`config.mk`:
```
export PLATFORM = ihp-sg13g2
export DESIGN_NAME = rvfi_regfile_check
export DESIGN_NICKNAME = d
export VERILOG_FILES = /design/src/rtl/rvfi_regfile_check.sv
export SDC_FILE = /design/constraint.sdc
export NUM_CORES = 1
export LEC_CHECK = 0
export BUFFER_PORTS_ARGS = -buffer_cell sg13g2_buf_2
export CAP_MARGIN = 20
export CORE_MARGIN = 20
export CORE_UTILIZATION = 55
export CTS_BUF_LIST = sg13g2_buf_2 sg13g2_buf_4 sg13g2_buf_8
export CTS_CLUSTER_DIAMETER = 60
export DETAILED_ROUTE_END_ITERATION = 8
export PLACE_DENSITY = 0.77
export SYNTH_ARGS = -nofsm -noshare
export SYNTH_HDL_FRONTEND = slang
export SYNTH_SLANG_ARGS = --single-unit
```
`constraint.sdc`:
```
create_clock -name clock -period 11.69 [get_ports clock]
set_clock_uncertainty 0.05 [all_clocks]
set_input_delay 1.7535 -clock clock [delete_from_list [all_inputs] [get_ports clock]]
set_output_delay 1.7535 -clock clock [all_outputs]
set_load 0.05 [all_outputs]
```
`src/rtl/rvfi_regfile_check.sv`:
```
`default_nettype none
// ============================================================================
// Module      : rvfi_regfile_check
// Description : Shadows tracked architectural registers from RVFI retire
//               traffic and checks the source operands of one instruction.
// Revision    : 1.0 - initial release
// ============================================================================
module rvfi_regfile_check #(
    parameter int XLEN   = 32,
    parameter int NRET   = 2,
    parameter int NTRACK = 2,
    parameter int CHK_X0 = 1
) (
    input  logic                 clock,
    input  logic                 reset,
    input  logic                 check,
    input  logic [1:0]           check_chan,
    input  logic [63:0]          insn_order,
    input  logic [5*NTRACK-1:0]  track_idx,
    input  logic [NRET-1:0]      rvfi_valid,
    input  logic [NRET-1:0]      rvfi_trap,
    input  logic [64*NRET-1:0]   rvfi_order,
    input  logic [5*NRET-1:0]    rvfi_rd_addr,
    input  logic [5*NRET-1:0]    rvfi_rs1_addr,
    input  logic [5*NRET-1:0]    rvfi_rs2_addr,
    input  logic [XLEN*NRET-1:0] rvfi_rd_wdata,
    input  logic [XLEN*NRET-1:0] rvfi_rs1_rdata,
    input  logic [XLEN*NRET-1:0] rvfi_rs2_rdata,
    output logic [NTRACK-1:0]    written,
    output logic                 done,
    output logic                 err,
    output logic [2:0]           err_code
);
    localparam logic       c_CHK_X0  = (CHK_X0 != 0);
    localparam logic [2:0] c_NRET    = 3'(NRET);
    localparam logic [2:0] c_ERR_RS1 = 3'd1;
    localparam logic [2:0] c_ERR_RS2 = 3'd2;
    localparam logic [2:0] c_ERR_X0  = 3'd3;
    localparam logic [2:0] c_ERR_CTL = 3'd4;
    localparam logic [2:0] c_ERR_CH  = 3'd5;

    typedef enum logic [0:0] {COLLECT = 1'b0, DONE = 1'b1} state_t;

    state_t            r_state;
    logic [XLEN-1:0]   r_shadow [NTRACK];
    logic [NTRACK-1:0] r_written;
    logic              r_err;
    logic [2:0]        r_err_code;

    logic [63:0]       w_ord  [NRET];
    logic [4:0]        w_rd   [NRET];
    logic [XLEN-1:0]   w_wd   [NRET];
    logic [4:0]        w_tidx [NTRACK];
    logic [NTRACK-1:0] w_x0_slot;

    always_comb begin
        for (int c = 0; c < NRET; c++) begin
            w_ord[c] = rvfi_order[c*64 +: 64];
            w_rd[c]  = rvfi_rd_addr[c*5 +: 5];
            w_wd[c]  = rvfi_rd_wdata[c*XLEN +: XLEN];
        end
        for (int s = 0; s < NTRACK; s++) begin
            w_tidx[s]    = track_idx[s*5 +: 5];
            w_x0_slot[s] = c_CHK_X0 && (w_tidx[s] == 5'd0);
        end
    end

    logic w_collect;
    logic w_chk;
    logic w_chan_ok;
    assign w_collect = (r_state == COLLECT);
    assign w_chk     = check && w_collect;
    assign w_chan_ok = ({1'b0, check_chan} < c_NRET);

    // A channel may feed a shadow if it retired cleanly before the instruction
    // under test; the checked channel itself never feeds on the check cycle.
    logic [NRET-1:0] w_cand;
    logic            w_x0_bad;
    always_comb begin
        w_x0_bad = 1'b0;
        for (int c = 0; c < NRET; c++) begin
            w_cand[c] = w_collect && rvfi_valid[c] && !rvfi_trap[c] &&
                        (w_ord[c] < insn_order) &&
                        !(w_chk && (2'(c) == check_chan));
            if (c_CHK_X0 && w_collect && rvfi_valid[c] && !rvfi_trap[c] &&
                (w_rd[c] == 5'd0) && (w_wd[c] != '0))
                w_x0_bad = 1'b1;
        end
    end

    // Per slot, the youngest qualifying write of the cycle wins on order alone.
    logic [NTRACK-1:0] w_upd;
    logic [63:0]       w_best_ord [NTRACK];
    logic [XLEN-1:0]   w_upd_data [NTRACK];
    logic [NTRACK-1:0] w_eff_wr;
    logic [XLEN-1:0]   w_eff_val  [NTRACK];
    always_comb begin
        for (int s = 0; s < NTRACK; s++) begin
            w_upd[s]      = 1'b0;
            w_best_ord[s] = '0;
            w_upd_data[s] = '0;
            for (int c = 0; c < NRET; c++) begin
                if (w_cand[c] && !w_x0_slot[s] && (w_rd[c] == w_tidx[s]) &&
                    (!w_upd[s] || (w_ord[c] > w_best_ord[s]))) begin
                    w_upd[s]      = 1'b1;
                    w_best_ord[s] = w_ord[c];
                    w_upd_data[s] = w_wd[c];
                end
            end
            w_eff_wr[s]  = r_written[s] | w_upd[s] | w_x0_slot[s];
            w_eff_val[s] = w_upd[s] ? w_upd_data[s] : r_shadow[s];
        end
    end

    logic            w_sel_valid;
    logic [63:0]     w_sel_ord;
    logic [4:0]      w_sel_rs1;
    logic [4:0]      w_sel_rs2;
    logic [XLEN-1:0] w_sel_r1d;
    logic [XLEN-1:0] w_sel_r2d;
    always_comb begin
        w_sel_valid = 1'b0;
        w_sel_ord   = '0;
        w_sel_rs1   = '0;
        w_sel_rs2   = '0;
        w_sel_r1d   = '0;
        w_sel_r2d   = '0;
        for (int c = 0; c < NRET; c++) begin
            if (2'(c) == check_chan) begin
                w_sel_valid = rvfi_valid[c];
                w_sel_ord   = w_ord[c];
                w_sel_rs1   = rvfi_rs1_addr[c*5 +: 5];
                w_sel_rs2   = rvfi_rs2_addr[c*5 +: 5];
                w_sel_r1d   = rvfi_rs1_rdata[c*XLEN +: XLEN];
                w_sel_r2d   = rvfi_rs2_rdata[c*XLEN +: XLEN];
            end
        end
    end

    logic       w_rs1_bad;
    logic       w_rs2_bad;
    logic       w_ctl_bad;
    logic       w_ch_bad;
    logic [2:0] w_err_code;
    always_comb begin
        w_rs1_bad = 1'b0;
        w_rs2_bad = 1'b0;
        for (int s = 0; s < NTRACK; s++) begin
            if (w_chk && w_chan_ok && w_eff_wr[s]) begin
                if ((w_sel_rs1 == w_tidx[s]) && (w_sel_r1d != w_eff_val[s]))
                    w_rs1_bad = 1'b1;
                if ((w_sel_rs2 == w_tidx[s]) && (w_sel_r2d != w_eff_val[s]))
                    w_rs2_bad = 1'b1;
            end
        end
        w_ctl_bad = w_chk && w_chan_ok && (!w_sel_valid || (w_sel_ord != insn_order));
        w_ch_bad  = w_chk && !w_chan_ok;
        if (w_rs1_bad)      w_err_code = c_ERR_RS1;
        else if (w_rs2_bad) w_err_code = c_ERR_RS2;
        else if (w_x0_bad)  w_err_code = c_ERR_X0;
        else if (w_ctl_bad) w_err_code = c_ERR_CTL;
        else if (w_ch_bad)  w_err_code = c_ERR_CH;
        else                w_err_code = 3'd0;
    end

    always_ff @(posedge clock) begin
        if (reset) begin
            r_state    <= COLLECT;
            r_written  <= '0;
            r_err      <= 1'b0;
            r_err_code <= 3'd0;
            for (int s = 0; s < NTRACK; s++) r_shadow[s] <= '0;
        end else if (r_state == COLLECT) begin
            if (check) r_state <= DONE;
            for (int s = 0; s < NTRACK; s++) begin
                if (w_upd[s]) begin
                    r_shadow[s]  <= w_upd_data[s];
                    r_written[s] <= 1'b1;
                end
            end
            // Sticky: only the first detected code is kept.
            if (!r_err && (w_err_code != 3'd0)) begin
                r_err      <= 1'b1;
                r_err_code <= w_err_code;
            end
        end
    end

    assign written  = r_written | w_x0_slot;
    assign done     = (r_state == DONE);
    assign err      = r_err;
    assign err_code = r_err_code;

endmodule
`default_nettype wire
```
==> results of run 1 <==
-- cell usage in the layout, fill, tap and decap left out, types with 71 or more instances in the layout --
cell type  instances
nor3_1            83
nand4_1          150
nor2b_1           87
nand2_1          394
xnor2_1          100
mux2_1           108
a21oi_1          282
nor2_1           213
buf_2            439
nor4_1            86
o21ai_1          235
a221oi_1         106
xor2_1            79
tiehi             71
nand3_1          118
a22oi_1          195
nand2b_1         108
buf_1            220
inv_1            181
dfrbpq_1          71
-- cell usage after synthesis, types with 66 or more instances --
cell type	count	share of area (%)
a21oi_1	282	6.9
a221oi_1	106	4.2
a22oi_1	195	5.7
and2_1	66	1.6
buf_1	304	6.0
buf_2	94	2.3
dfrbpq_1	71	9.4
inv_1	172	2.5
mux2_1	108	5.3
nand2_1	394	7.7
nand2b_1	108	2.7
nand3_1	118	2.9
nand4_1	150	4.4
nor2_1	213	4.2
nor2b_1	87	2.1
nor3_1	83	2.0
nor4_1	86	2.5
o21ai_1	235	5.8
xnor2_1	100	3.9
xor2_1	79	3.1
-- metal layers --
| layer | wire (µm) | global-route usage [%] |
|---|---|---|
| Metal2 | 49300 | 39.5 |
| Metal3 | 64500 | 34.7 |
| Metal5 | 9730 | 3.01 |
| Metal4 | 20100 | 3.75 |
-- sequential cells by signal, indices dropped and copies added (netlist names) --
name       flops
done           1
err            1
err_code       3
r_shadow      64
r_written      2
-- cell type report --
type / instances / area share [%]
Tie cell: 71 / 1.34
Clock buffer: 17 / 1.04
Inverter: 179 / 2.57
Timing Repair Buffer: 659 / 14.5
Sequential cell: 71 / 9.03
Clock inverter: 9 / 0.127
Multi-Input combinational cell: 2666 / 71.4
-- kinds of logic (layout without fill, tap and decap cells) --
logic type,Yosys count,in the layout,share of synthesized area (%)
multiplexers,109,109,5.36
buffers and inverters,676,864,16.1
other,1,71,0.0197
AND/OR/NAND/NOR,1494,1494,37.1
flip-flops,71,71,9.42
XOR/XNOR,179,179,7.04
AO/OA/AOI/OAI,884,884,24.9
-- worst paths after layout --
kind / end / slack, ns / cells past startpoint
setup / recovery: err_code[2]$_SDFFE_PP0P_ / 4.50 / 28
setup reg to reg: err_code[2]$_SDFFE_PP0P_ / 6.01 / 23
hold reg to reg: r_written[1]$_SDFFE_PP0P_ / 0.24 / 2
hold / removal: r_written[1]$_SDFFE_PP0P_ / 0.24 / 2
-- worst max-delay path, delay by kind of cell --
kind / cells / cell delay [ns]
AO/OA/AOI/OAI: 6 / 0.98
buffers and inverters: 6 / 1.12
multiplexers: 1 / 0.21
AND/OR/NAND/NOR: 15 / 3.17
-- where the power goes --
part	switching, mW	internal, mW
combinational	0.272	0.156
sequential	0.00177	0.331
clock	0.0741	0.108
total	0.348	0.596
-- metrics by stage --
stage                     utilization (%)  hold slack, ns
after CTS                            58.8           0.242
after floorplan                         -           0.219
after global routing                 58.8           0.267
final                                58.8           0.239
after detailed placement             58.1           0.235
after global placement               58.1           0.231
==> reports/metrics.cfg, run 1 <==
[outcome]
status=complete, but fails checks
failed_checks=max-fanout violations

[placement]
dp_slack_ns=4.52
place_congestion=0.793
dpl_cell_area_um2=38100
dp.cells=3646
place_hpwl_um=121000
io_buffer_count=439

[final_layout]
diodes=0
multiInputGateArea_um2=27500
final_nets=4098
area_growth_pct=4.24
regArea_um2=3480
fill_cells=4020
drive_gt1_share_pct=13.6
design_area_um2=38500
layout.cells.non_filler=3672

[logic_synthesis]
synth_cell_types=43
seq_area_frac_synth_pct=9.42
synth_warnings=1
syn-cell-area_um2=36900
ys_seq_elements=71
syn_area_per_cell_um2=10.8
synth_ff_type=dfrbpq_1
synth_cells=3414

[clocking]
cts_sinks=71
post_cts_hold_buffer_count=0
h-tree-depth=4
clock_path_buffers=2
cts_tree=done
clk_pin_slew_ns=0.03
cts_buffers=17
cts.repair.resized=0
insertion_delay_ns=0.24
cts_setup_buffers=0
root_buffer=buf_8

[routing]
drtAntennaViolNets=0
firstDrtPassIters=6
drt-initial-drc-count=3917
via_per_inst=7.75
drt-total-wl_um=144000
vias=28461
drcViolationCount=0
wire_per_inst_um=39.1

[floorplan]
io_pins=440
core-area_um2=65500
tap_cells=0
die_width_um=299
rows=67
initial_core_util_pct=56.4
die_h_um=299
dieArea_um2=89500

[worst_setup_path]
worst_ep_arrival_time_ns=7.25
cp_slowest_cell=nand3_1
cp-end-kind=register
max_stage_delay_ns=0.48
critical_path_required_ns=11.75
crit_fanout=8
crit_start=rvfi_order[35]
crit_type=in2reg
crit_top_cell=buf_1
cp-start-kind=primary input
r2r_start=done$_SDFF_PP0_

[pwr]
p_total_mw=0.945
ir_worst_vdd_mv=0.838
leakagePower_nw=1810
power.density_nw_per_um2=24.5

[timing]
rsz0062_at_grt=false
slew_viol_final=0
finalCriticalPeriod_ns=7.19
final.setup.worst_slack_ns=4.50
finalCritPeriodShare_pct=61.5
finalSetupViolations=0
final_hold_viol_count=0
fmax_ghz=0.139
tns_ns=0
relSlewSlack_pct=72.0
drv_fanout=1
max_slew.worst_pin.slew_ns=0.702

[global_routing]
grt_usage_pct=20.1
grt-ovfl-total=0
grt_max_degree=17
grt_antenna_before_repair=0
grt_pass1_vias=26874
grt_pass1_wl_um=204000

[worst_hold_path]
hp-start=r_written[1]$_SDFFE_PP0P_
hp-class=reg2reg

[flow_run]
drv_cap=0

No activity file was read; power rests on OpenSTA's default activity.
==> run 2, diff against run 1 <==
==> constraint.sdc (replaced) <==
create_clock -name clock -period 7.5 [get_ports clock]
set_clock_uncertainty 0.05 [all_clocks]
set_input_delay 1.125 -clock clock [delete_from_list [all_inputs] [get_ports clock]]
set_output_delay 1.125 -clock clock [all_outputs]
set_load 0.05 [all_outputs]
==> run 2 against run 1 <==
  * The run still ends with max-fanout violations unresolved
  * Cell count about the same
  * Hold slack improved by 0.011 ns
  * Flip-flop and latch count unchanged
  * Worst setup slack lost 3.0 ns
  * Sequential power grew 56%
  * First-iteration DRC count is 9.0% lower
  * Combinational power is 56% higher
  * Via count rose by 0.49%
  * Routed wire length is 0.34% lower
  * Critical path type unchanged
==> reports/metrics.cfg, run 2 (synthesis gave the netlist of run 1 again) <==
[placement]
io_buffer_count=439
place_hpwl_um=120000
dp.cells=3648
place_congestion=0.801
dp_slack_ns=1.47

[worst_hold_path]
hp-class=reg2reg

[worst_setup_path]
max_stage_delay_ns=0.58
crit_top_cell=buf_1
crit_start=track_idx[0]
cp-end-kind=register
worst_ep_arrival_time_ns=6.07
cp_slowest_cell=nor4_1
critical_path_required_ns=7.56
regToRegSetupSlack_ns=2.48
r2r_start=done$_SDFF_PP0_
worstSetupEndpoint=err_code[2]$_SDFFE_PP0P_
crit_fanout=8
cp-start-kind=primary input
crit_type=in2reg
r2r_cells=24
r2r-end=err_code[2]$_SDFFE_PP0P_

[routing]
via_per_inst=7.78
wire_per_inst_um=39.0
vias=28600
drt-initial-drc-count=3563
drtAntennaViolNets=0
drt-total-wl_um=143000
firstDrtPassIters=9
drcViolationCount=0

[timing]
finalSetupViolations=0
finalCritPeriodShare_pct=80.1
relSlewSlack_pct=71.4
tns_ns=0
slew_viol_final=0
fmax_ghz=0.167
drv_fanout=1
max_slew.worst_pin.slew_ns=0.716
rsz0062_at_grt=false
finalCriticalPeriod_ns=6.00
final_hold_viol_count=0
final.setup.worst_slack_ns=1.50

[global_routing]
grt_usage_pct=19.9
grt_antenna_before_repair=0
grt-ovfl-total=0
grt_pass1_wl_um=202000
grt_pass1_vias=26867
grt_max_degree=17

[final_layout]
drive_gt1_share_pct=13.6
fin_util_pct=58.8
largest_reg_flops=64
multiInputGateArea_um2=27500
layout_common_cells=439 x buf_2, 394 x nand2_1, 282 x a21oi_1
top_register=r_shadow
final_nets=4100
area_growth_pct=4.28
diodes=0
fill_cells=4034
layout.cells.non_filler=3674
layout_commonest_cell=buf_2
regArea_um2=3480

[clocking]
cts_buffers=17
post_cts_hold_buffer_count=0
cts_sinks=71
clk_pin_slew_ns=0.03
cts_setup_buffers=0
root_buffer=buf_8
cts_tree=done
h-tree-depth=4
cts.repair.resized=0
insertion_delay_ns=0.24
clock_path_buffers=2

[floorplan]
tap_cells=0
dieArea_um2=89500
die_h_um=299
die_width_um=299
rows=67
core-area_um2=65500
initial_core_util_pct=56.4
io_pins=440

[pwr]
ir_worst_vdd_mv=1.71
p_total_mw=1.47
leakagePower_nw=1800
power.density_nw_per_um2=38.2

[outcome]
failed_checks=max-fanout violations
status=complete, but fails checks

[flow_run]
drv_cap=0

[run 2: changes by cell type in the layout (fill, tap and decap cells not counted), sizes merged]
cell,before,now
buf,676,678
[run 2: routing by layer]
| layer | wire [µm] | share of wire, % | global-route usage (%) | vias to the layer above |
|---|---|---|---|---|
| Metal3 | 65000 | 45 | 34.5 | 2800 |
| Metal2 | 48100 | 34 | 38.2 | 12477 |
| Metal1 | - | - | - | 12439 |
| Metal5 | 10400 | 7.3 | 3.65 | - |
| Metal4 | 19600 | 14 | 3.51 | 884 |
[run 2: layout make-up]
type / count / area share, %
Multi-Input combinational cell: 2666 / 71.4
Timing Repair Buffer: 661 / 14.5
Sequential cell: 71 / 9.03
Inverter: 179 / 2.57
Tie cell: 71 / 1.34
Clock buffer: 17 / 1.04
Clock inverter: 9 / 0.127
[run 2: metrics by stage]
step	hold slack (ns)	cell area, µm²
after floorplan	0.219	37400
after global placement	0.231	38100
after detailed placement	0.246	38100
after CTS	0.254	38500
after global routing	0.276	38500
final	0.249	38500
[run 2: where the power goes]
| part | switching (mW) | internal [mW] |
|---|---|---|
| clock | 0.116 | 0.168 |
| combinational | 0.422 | 0.244 |
| sequential | 0.00287 | 0.516 |
| total | 0.541 | 0.928 |
[run 2: critical path, delay by kind of cell]
family | cells | cell delay [ns]
buffers and inverters | 5 | 1.02
multiplexers | 1 | 0.22
AO/OA/AOI/OAI | 7 | 1.15
AND/OR/NAND/NOR | 13 | 2.51
[run 2: worst min path at each step]
| stage | end | slack, ns | cells after the start | startpoint |
|---|---|---|---|---|
| after CTS | r_written[1]$_SDFFE_PP0P_ | 0.25 | 2 | r_written[1]$_SDFFE_PP0P_ |
| final | r_written[1]$_SDFFE_PP0P_ | 0.25 | 2 | r_written[1]$_SDFFE_PP0P_ |
| after global routing | r_written[1]$_SDFFE_PP0P_ | 0.28 | 2 | r_written[1]$_SDFFE_PP0P_ |
| after detailed placement | r_written[1]$_SDFFE_PP0P_ | 0.25 | 2 | r_written[1]$_SDFFE_PP0P_ |
| after global placement | r_written[1]$_SDFFE_PP0P_ | 0.23 | 2 | r_written[1]$_SDFFE_PP0P_ |
| after floorplan | r_written[0]$_SDFFE_PP0P_ | 0.22 | 2 | r_written[0]$_SDFFE_PP0P_ |
